$ cat src/rtl/tx_pkg.sv
// rtl/tx_pkg.sv - shared framing constants, state encoding and byte helpers for the tx/rx link
package tx_pkg;

    localparam logic [31:0] C_SFD         = 32'h5544557F;
    localparam logic [15:0] C_PACKET_TYPE = 16'h1234;
    localparam logic [7:0]  C_SIZE_MIN    = 8'h08;

    typedef enum logic [2:0] {
        COLLECT,
        SFD,
        TYPE,
        SIZE,
        PAYLOAD,
        FCS,
        GAP
    } state_t;

    // SFD byte i, most significant byte first
    function automatic logic [7:0] sfd_byte(input logic [1:0] i);
        logic [31:0] w;
        w = C_SFD << (8 * i);
        return w[31:24];
    endfunction

    // Running frame checksum: plain byte sum modulo 256
    function automatic logic [7:0] fcs_add(input logic [7:0] sum, input logic [7:0] b);
        return sum + b;
    endfunction

endpackage

$ cat src/rtl/tx_buffer.sv
// rtl/tx_buffer.sv - store-and-forward payload RAM, one write port and one registered read port
module tx_buffer #(
    parameter int DEPTH = 255,
    parameter int AW    = $clog2(DEPTH)
) (
    input  logic          clk_in,
    input  logic          wr_en,
    input  logic [AW-1:0] wr_addr,
    input  logic [7:0]    wr_data,
    input  logic [AW-1:0] rd_addr,
    output logic [7:0]    rd_data
);

    logic [7:0] mem [DEPTH];

    // Write when enabled; read data appears one clock after the address
    always_ff @(posedge clk_in) begin
        if (wr_en) begin
            mem[wr_addr] <= wr_data;
        end
        rd_data <= mem[rd_addr];
    end

endmodule

$ cat src/rtl/simple_tx.sv
// rtl/simple_tx.sv - collects one AXI-S packet and frames it onto the txd/txen/txer byte link
module simple_tx
    import tx_pkg::*;
#(
    parameter int G_MAX_PAYLOAD = 255,
    parameter int G_IFG         = 12
) (
    input  logic        clk_in,
    input  logic        rst_n_in,
    input  logic [7:0]  tdata_in,
    input  logic        tvalid_in,
    input  logic        tlast_in,
    output logic        tready_out,
    input  logic        err_inject_in,
    output logic [7:0]  txd_out,
    output logic        txen_out,
    output logic        txer_out,
    output logic [15:0] stat_packet_sent_cnt,
    output logic [15:0] stat_packet_drop_cnt
);

    localparam int         AW        = $clog2(G_MAX_PAYLOAD);
    localparam logic [8:0] C_CNT_MAX = 9'(G_MAX_PAYLOAD);
    localparam logic [7:0] C_IFG_END = 8'(G_IFG);

    // The FSM runs one step ahead of the line: each step computes the byte that
    // the output registers present during the following cycle.
    state_t      state, state_nxt;
    logic [7:0]  idx, idx_nxt;
    logic [8:0]  cnt, cnt_nxt;
    logic [7:0]  sum, sum_nxt;
    logic        ovf, ovf_nxt;
    logic [7:0]  len, len_nxt;
    logic [7:0]  fcs, fcs_nxt;
    logic        err, err_nxt;
    logic [15:0] sent, sent_nxt;
    logic [15:0] drop, drop_nxt;
    logic [7:0]  txd_r, txd_nxt;
    logic        txen_r, txen_nxt;
    logic        txer_r, txer_nxt;
    logic        tready_r;
    logic        hs;

    logic          wr_en;
    logic [AW-1:0] wr_addr;
    logic [AW-1:0] rd_addr;
    logic [7:0]    rd_data;

    assign hs = tvalid_in & tready_r;

    tx_buffer #(
        .DEPTH (G_MAX_PAYLOAD),
        .AW    (AW)
    ) u_buffer (
        .clk_in  (clk_in),
        .wr_en   (wr_en),
        .wr_addr (wr_addr),
        .wr_data (tdata_in),
        .rd_addr (rd_addr),
        .rd_data (rd_data)
    );

    // State, counters and registered line outputs
    always_ff @(posedge clk_in or negedge rst_n_in) begin
        if (!rst_n_in) begin
            state    <= COLLECT;
            idx      <= '0;
            cnt      <= '0;
            sum      <= '0;
            ovf      <= 1'b0;
            len      <= '0;
            fcs      <= '0;
            err      <= 1'b0;
            sent     <= '0;
            drop     <= '0;
            txd_r    <= '0;
            txen_r   <= 1'b0;
            txer_r   <= 1'b0;
            tready_r <= 1'b0;
        end else begin
            state    <= state_nxt;
            idx      <= idx_nxt;
            cnt      <= cnt_nxt;
            sum      <= sum_nxt;
            ovf      <= ovf_nxt;
            len      <= len_nxt;
            fcs      <= fcs_nxt;
            err      <= err_nxt;
            sent     <= sent_nxt;
            drop     <= drop_nxt;
            txd_r    <= txd_nxt;
            txen_r   <= txen_nxt;
            txer_r   <= txer_nxt;
            tready_r <= (state_nxt == COLLECT);
        end
    end

    // Next-state, buffer access and next line byte
    always_comb begin
        state_nxt = state;
        idx_nxt   = idx;
        cnt_nxt   = cnt;
        sum_nxt   = sum;
        ovf_nxt   = ovf;
        len_nxt   = len;
        fcs_nxt   = fcs;
        err_nxt   = err;
        sent_nxt  = sent;
        drop_nxt  = drop;
        txd_nxt   = 8'h00;
        txen_nxt  = 1'b0;
        txer_nxt  = 1'b0;
        wr_en     = 1'b0;
        wr_addr   = cnt[AW-1:0];
        rd_addr   = '0;

        case (state)
            COLLECT: begin
                if (hs) begin
                    if (cnt < C_CNT_MAX) begin
                        wr_en   = 1'b1;
                        cnt_nxt = cnt + 9'd1;
                    end else begin
                        ovf_nxt = 1'b1;
                    end
                    sum_nxt = fcs_add(sum, tdata_in);
                    if (tlast_in) begin
                        if (!ovf_nxt && cnt_nxt >= {1'b0, C_SIZE_MIN}) begin
                            len_nxt   = cnt_nxt[7:0];
                            fcs_nxt   = sum_nxt;
                            err_nxt   = err_inject_in;
                            state_nxt = SFD;
                            idx_nxt   = 8'd1;
                            txen_nxt  = 1'b1;
                            txd_nxt   = sfd_byte(2'd0);
                        end else begin
                            drop_nxt = drop + 16'd1;
                        end
                        cnt_nxt = '0;
                        sum_nxt = '0;
                        ovf_nxt = 1'b0;
                    end
                end
            end
            SFD: begin
                txen_nxt = 1'b1;
                txd_nxt  = sfd_byte(idx[1:0]);
                idx_nxt  = idx + 8'd1;
                if (idx == 8'd3) begin
                    state_nxt = TYPE;
                    idx_nxt   = '0;
                end
            end
            TYPE: begin
                txen_nxt = 1'b1;
                txd_nxt  = idx[0] ? C_PACKET_TYPE[7:0] : C_PACKET_TYPE[15:8];
                idx_nxt  = idx + 8'd1;
                if (idx[0]) begin
                    state_nxt = SIZE;
                    idx_nxt   = '0;
                end
            end
            SIZE: begin
                // buffer[0] is fetched here so PAYLOAD starts without a bubble
                txen_nxt  = 1'b1;
                txd_nxt   = len;
                rd_addr   = '0;
                state_nxt = PAYLOAD;
                idx_nxt   = '0;
            end
            PAYLOAD: begin
                txen_nxt = 1'b1;
                txd_nxt  = rd_data;
                if (idx == len - 8'd1) begin
                    state_nxt = FCS;
                    idx_nxt   = '0;
                end else begin
                    rd_addr = AW'(idx + 8'd1);
                    idx_nxt = idx + 8'd1;
                end
            end
            FCS: begin
                txen_nxt  = 1'b1;
                txd_nxt   = fcs;
                txer_nxt  = err;
                sent_nxt  = sent + 16'd1;
                state_nxt = GAP;
                idx_nxt   = '0;
            end
            GAP: begin
                // First GAP step is the FCS line cycle, then G_IFG idle line cycles
                idx_nxt = idx + 8'd1;
                if (idx == C_IFG_END) begin
                    state_nxt = COLLECT;
                    idx_nxt   = '0;
                end
            end
            default: begin
                state_nxt = COLLECT;
                idx_nxt   = '0;
            end
        endcase
    end

    assign tready_out           = tready_r;
    assign txd_out              = txd_r;
    assign txen_out             = txen_r;
    assign txer_out             = txer_r;
    assign stat_packet_sent_cnt = sent;
    assign stat_packet_drop_cnt = drop;

endmodule

$ cat config.mk
export PLATFORM = asap7
export DESIGN_NAME = simple_tx
export DESIGN_NICKNAME = d
export VERILOG_FILES = /design/src/rtl/tx_pkg.sv /design/src/rtl/tx_buffer.sv /design/src/rtl/simple_tx.sv
export SDC_FILE = /design/constraint.sdc
export NUM_CORES = 2
export LEC_CHECK = 0
export ABC_AREA = 1
export ABC_CLOCK_PERIOD_IN_PS = 495
export BUFFER_PORTS_ARGS = -buffer_cell BUFx2_ASAP7_75t_R
export CAP_MARGIN = 10
export CORE_MARGIN = 1
export CORE_UTILIZATION = 64
export CORNER = BC
export DETAILED_ROUTE_END_ITERATION = 10
export HOLD_SLACK_MARGIN = 2.0
export PLACE_DENSITY = 0.82
export SYNTH_ARGS = -nofsm -noshare
export SYNTH_HDL_FRONTEND = slang
export SYNTH_HIERARCHICAL = 1
export SYNTH_MINIMUM_KEEP_SIZE = 0
export SYNTH_SLANG_ARGS = --single-unit
$ cat constraint.sdc
# times in ps, capacitances in fF
create_clock -name clk_in -period 495 [get_ports clk_in]
set_clock_uncertainty 15 [all_clocks]
set_input_delay 148.5 -clock clk_in [delete_from_list [all_inputs] [get_ports clk_in]]
set_output_delay 148.5 -clock clk_in [all_outputs]
set_load 3 [all_outputs]
* Word level (Yosys, flattened, before mapping)
Memories as Yosys holds them, arrays and structs flattened. A register that Yosys moved wholly into a read port is not among the register bits.
Index checks and enable logic that the tools add are counted.
** Cells by class
- Eq/ne operators :: 12
- Bitwise logic cells :: 2
- $add $sub $neg :: 6
- Magnitude comparators :: 2
- Muxes and demuxes :: 41
- Divide/modulo/power cells :: 0
- Multiply operators :: 0
- Reduce and logical (&&, ||, !) cells :: 9
- Shifts and indexed selects :: 1
** Operator list (count)
- $mux 8 :: 9
- $pmux 8 s6 :: 1
- $pmux 8 s5 :: 1
- $mux 9 :: 4
- $add 16x1->16 const B :: 2
- $shl 31x5->32 const A :: 1
- $mux 3 :: 7
- $mux 7 :: 3
- $pmux 3 s7 :: 1
- $mux 1 :: 13
- $add 9x1->9 const B :: 1
- $eq 3x3->1 const B :: 3
- $ge 9x4->1 const B :: 1
- $lt 9x8->1 const B :: 1
- $add 8x1->8 const B :: 1
- $add 8x8->8 :: 1
- $eq 8x2->1 const B :: 1
- $eq 8x4->1 const B :: 1
- $eq 8x8->1 :: 1
- $reduce_and 4->1 :: 2
- $sub 8x1->8 const B :: 1
- $eq 3x2->1 const B :: 2
- $logic_not 3->1 :: 2
- $mux 6 :: 1
- 10 further kinds :: 12
** Storage, ports and cells
- Bits in latches :: 0
- Memory bits (writable) :: 2040
- Register bits :: 89
- Memories kept :: 1
- Bits of input ports :: 13
- ROM bits :: 0
- Output and inout port bits :: 43
- Word-level logic and storage cells :: 88
** Memory list
- u_buffer.mem :: words 255, bits a word 8, read ports 1, clocked after Yosys merged registers in 1, wr ports 1, line tx_buffer.sv:14 : logic [7:0] mem [DEPTH];

* Logic depth before layout (Yosys ltp)
- Depth after elaboration :: 11
- Mapped depth :: 25

* Modules after synthesis
The synthesis kept the hierarchy.
** By module, submodules not included
- tx_buffer :: cells each 12086, sequential area each 597.197 µm², area an instance 1507.208 µm², times used 1
- simple_tx :: cells each 584, sequential area each 33.738 µm², area an instance 81.458 µm², times used 1

* Worst setup path before layout
OpenSTA, ideal clock, no wires.
- Path kind :: register -> register
- Start :: reg len[1]
- End :: reg u_buffer.rd_data[1], read port of u_buffer.mem
- Required time :: 464.7 ps
- Path slack :: 64.1 ps
- Data arrival time :: 400.6 ps
- Stages on the path, launching flop included :: 23
- Setup time :: 15.3 ps
- Cells stage by stage :: DFFASRHQNx1 > NAND2x1 > NOR3x1 > XOR2x2 > XOR2x2 > NOR2x1 > AOI21x1 > BUFx2 > AND2x2 > BUFx6f > INVx4 > BUFx12f > BUFx12f > BUFx12f > OAI21x1 > OAI21x1 > OAI21x1 > NOR2x1 > OAI21x1 > OAI21x1 > OAI21x1 > NOR2x1 > NOR2x1
** Between the ends
- Longest elaborated chain between the ends :: 4
** RTL lines
- from (decl) :: line simple_tx.sv:33 : logic [7:0] len, len_nxt;
- from (signal assigned) :: line simple_tx.sv:86 : len <= len_nxt;
- $sub 8x1->8 :: line simple_tx.sv:174 : if (idx == len - 8'd1) begin
- $eq 8x8->1 :: line simple_tx.sv:174
- $mux 8 :: line simple_tx.sv:174
- $mux 8 :: line simple_tx.sv:117 : case (state)
- named net rd_addr[0] :: line simple_tx.sv:46 : logic [AW-1:0] rd_addr;
- to (decl) :: line tx_buffer.sv:11 : output logic [7:0] rd_data
The timed path passes the listed nets, and every way through them passes these cells.
A chain may end at the register's enable or synchronous reset.

* Worst setup path after layout
- Start :: reg len[0]
- End :: reg u_buffer.rd_data[4], read port of u_buffer.mem
Same word-level chain as after synthesis.

==> metrics.md <==
| Metric | Value |
|---|---|
| Sw Pwr | 2.635 mW |
| Total power | 12.59 mW |
| Final setup margin | -2.905 ps |
| GP Congestion | 0.6131 |
| Drt first pass iters | 6 |
| WL/cell | slightly below 3 um |
| Die Wd | 51.82 um |
| Max Fclk | 2008 MHz |
| Sw frac | 20.93% |
| Critical Path RT | 551 ps |
| CTS root buf | BUFx16f |
| Yosys Warn Count | 33 |
| Routed WL | 38420 um |
| Final antenna-violating net count | 0 |
| Crit path max fanout | 48 |
| Outcome | finished with violations |
| Synth area leader | DFFHQNx1 |
| Global-route wire length before repair | 56190 um |
| # IOs | 56 |
| Clock Tree Buf Depth | 3 |
| DRT iter0 DRCs | 2437 |
| Sequential Power Share | roughly 51% |
| Count leader, synth | NOR2x1 |
| Leak | 1180 nW |
| Final max-slew violation count | a little under 70 |
| Cell mode on critical path | NOR2x1 |
| Clock network power share | 47.5% |
| Full die area | 0.002686 mm2 |
| Crit end category | flip-flop |
| Vias | between 100k and 150k |
| Congestion Overflow GR | 0 |
| Setup violations, final | 2 |
| DRC | 0 |
| Max IR drop VDD | 6.170 mV |
| P per Cell Area | 7684 mW/mm2 |
| TritonCTS Buffers | 106 |
| TritonCTS clock tree | done |
| Clock sinks | around 2100 |
| Tcrit/Tclk final | 100.6% |
| Syn avg cell area | 0.1254 um2 |
| Post-synth top area share | between 30% and 40% |
| Port bufs | between 50 and 60 |
| Post-synth top flop | DFFHQNx1 |
| Crit-path max cell delay | 50 ps |
| DP Worst Slack | about 12 ps |
| Cts hold-fix bufs | 0 |
| Top post-synthesis cells by area | DFFHQNx1, NOR2x1, AO21x1 |
| Unrepaired setup endpoints after global routing | true |
| Post-route cell area | 0.001639 mm2 |
| Unique masters post-synth | 42 |
| Final HPWL DP | 24900 um |
| M3 WL | 19310 um |
| Core Box Area | 0.002473 mm2 |
| Comb pwr share | under 10% |
| Htree depth | 3 |
| Fraction of layout cells with a size suffix above 1 | between 10% and 20% |
| Clock-pin slew on the worst setup and hold paths | ~14 ps |
| Pin count of the biggest net entering global routing | 96 |
| Crit-path cells | NAND2x2 > NOR2x1 > XOR2x2 > XOR2x2 > NOR3x1 > AOI21x1 > AND2x6 > BUFx24 > NOR2x1 > AO21x1 > NAND2x1 > AOI21x1 > OAI21x1 > AOI21x1 > NOR2x2 > NOR2x1 > NOR2x1 > NOR2x1 |
| MaxCap Viol Count | 0 |
| Seq/Total Area, Yosys | 39.71% |
| Critical path class | reg2reg |
| HP Class | reg2reg |
| ANT cells | 0 |
| Latest clock arrival within the worst-skew pair | 89 ps |
| CP startpoint kind | flip-flop |
| Post-synthesis async set-or-reset flop share | 4.165% |
| Synthesized flop and latch total | 2137 |
| Synthesized instance count | 12670 |
| Die Ht | 51.82 um |
| M2 wire length | 12550 um |
| Num rows | 184 |
| Pint | between 9 and 10 mW |
| WP data arrival | 553 ps |
| Max layer used | M6 |
| M4 wire length | 5675 um |
| Failing checks | slew limit, setup timing |
| Measured slew at the worst slew-check pin | slightly above 500 ps |
| Commonest cells post-synth | NOR2x1, DFFHQNx1, AO21x1 |
| Slew headroom | -61.69% |
| Final Hold Viols | 0 |
| Vias in the first global route | between 90000 and 100k |
| Layout area overhead | 3.141% |
| Synthesized cell area | 0.001589 mm2 |
| Fillers | 11930 |
| Final #Nets | between 10000 and 15000 |
| Starting Density | 64.23% |
| Post-layout min period | 497.9 ps |
| Placement Cell Area | 0.001573 mm2 |
| Crit path max-delay cell type | DFFASRHQNx1 |
| Vias/cell | around 8.4 |
| GRT Total Usage | 16.69% |
-- critical path: cells and delay by family, from the launching register on --
| kind | cells | cell delay (ps) |
|---|---|---|
| compound gates | 5 | 75 |
| buf+inv | 1 | 39 |
| simple gates | 10 | 163 |
| flops | 1 | 50 |
| xor+xnor | 2 | 48 |
-- cell families after synthesis --
| group | Yosys count | synth area share [%] |
|---|---|---|
| AOI/OAI and AO/OA | 4433 | 29.09 |
| and+or+nand+nor | 3866 | 21.53 |
| buffers and inverters | 2179 | 9.104 |
| DFF | 2137 | 39.71 |
| xor gates and xnor gates | 50 | 0.5048 |
| adders and majority gates | 4 | 0.05139 |
| other | 1 | 0.002753 |
-- stage by stage --
stage | hold slack [ps] | setup TNS (ps) | util, % | instances
floorplan | 21.84 | 0 | - | 12760
global placement | 22.67 | 0 | 63.58 | 12780
detailed placement | 23.70 | 0 | 63.58 | 12780
CTS | 23.94 | 0 | 66.10 | 12980
global route | 26.33 | -35.54 | 66.25 | 13000
finish | 24.05 | -3.234 | 66.25 | 13000
-- power groups by stage --
stage          Clock (mW)  Combinational [mW]  Sequential (mW)
2_1_floorplan           0               0.158             6.62
3_3_place_gp            0               0.222             6.62
3_5_place_dp            0               0.222             6.62
4_1_cts              5.96               0.223             6.40
5_1_grt              6.14               0.230             6.38
6_report             5.98               0.225             6.39
-- final cells by class --
class | count | area, um2 | area share (%)
Multi-Input combinational cell | 8353 | 813.9 | 49.67
Sequential cell | 2137 | 630.9 | 38.51
Timing Repair Buffer | 577 | 60.90 | 3.717
Clock buffer | 163 | 57.52 | 3.510
Inverter | 1179 | 52.75 | 3.219
Tap cell | 461 | 13.44 | 0.8204
Clock inverter | 37 | 4.943 | 0.3016
Tie cell | 89 | 3.893 | 0.2376
Timing Repair inverter | 2 | 0.2333 | 0.01424
-- cell usage in the layout, fill, tap and decap left out, types with 7 or more instances in the layout --
cell / instances
AND2x2: 43
BUFx4f: 14
BUFx16f: 10
BUFx2: 60
XOR2x2: 46
INVx5: 7
BUFx24: 115
TIEHIx1: 89
NOR2x2: 9
NOR3x1: 15
OA21x2: 1207
NAND3x1: 7
DFFHQNx1: 2048
OAI21x1: 1088
DFFASRHQNx1: 89
BUFx12: 16
BUFx12f: 8
OR2x2: 14
AOI211x1: 145
NOR2x1: 2103
AO22x1: 19
BUFx3: 382
AOI21x1: 355
NAND2x2: 36
AND3x1: 89
INVx1: 1158
OAI22x1: 10
INVx2: 7
INVx3: 28
NAND2x1: 1537
AO21x1: 1597
BUFx6f: 131
-- what timing repair did --
| action | in CTS | in global routing |
|---|---|---|
| setup buffers | 0 | 11 |
| resized for setup | 0 | 23 |
| setup endpoints to repair | 0 | 8 |
-- registers in the layout (all words and copies together) (netlist names), 3 cells and up --
name,count
cnt,9
fcs,8
idx,8
len,8
stat_packet_drop_cnt,16
stat_packet_sent_cnt,16
state,3
sum,8
txd_out,8
u_buffer/mem,2040
u_buffer/rd_data,8
-- final timing paths --
path,start,to,slack (ps),cells after the start
max,len[0],u_buffer/rd_data[4],-3,18
min,stat_packet_drop_cnt[6],stat_packet_drop_cnt[6],24,1
max reg2reg,len[0],u_buffer/rd_data[4],-3,18
min reg2reg,stat_packet_drop_cnt[6],stat_packet_drop_cnt[6],24,1
max in group asynchronous,rst_n_in,stat_packet_sent_cnt[8],350,2
min in group asynchronous,rst_n_in,sum[4],54,2
-- metal layers --
layer	GRT usage (%)	up-vias
M5	2.468	28
M2	38.79	60590
M1	-	40130
M3	35.77	8342
M4	3.986	635
M7	0	-
M6	0	0
(Power assumes the default switching activity.)
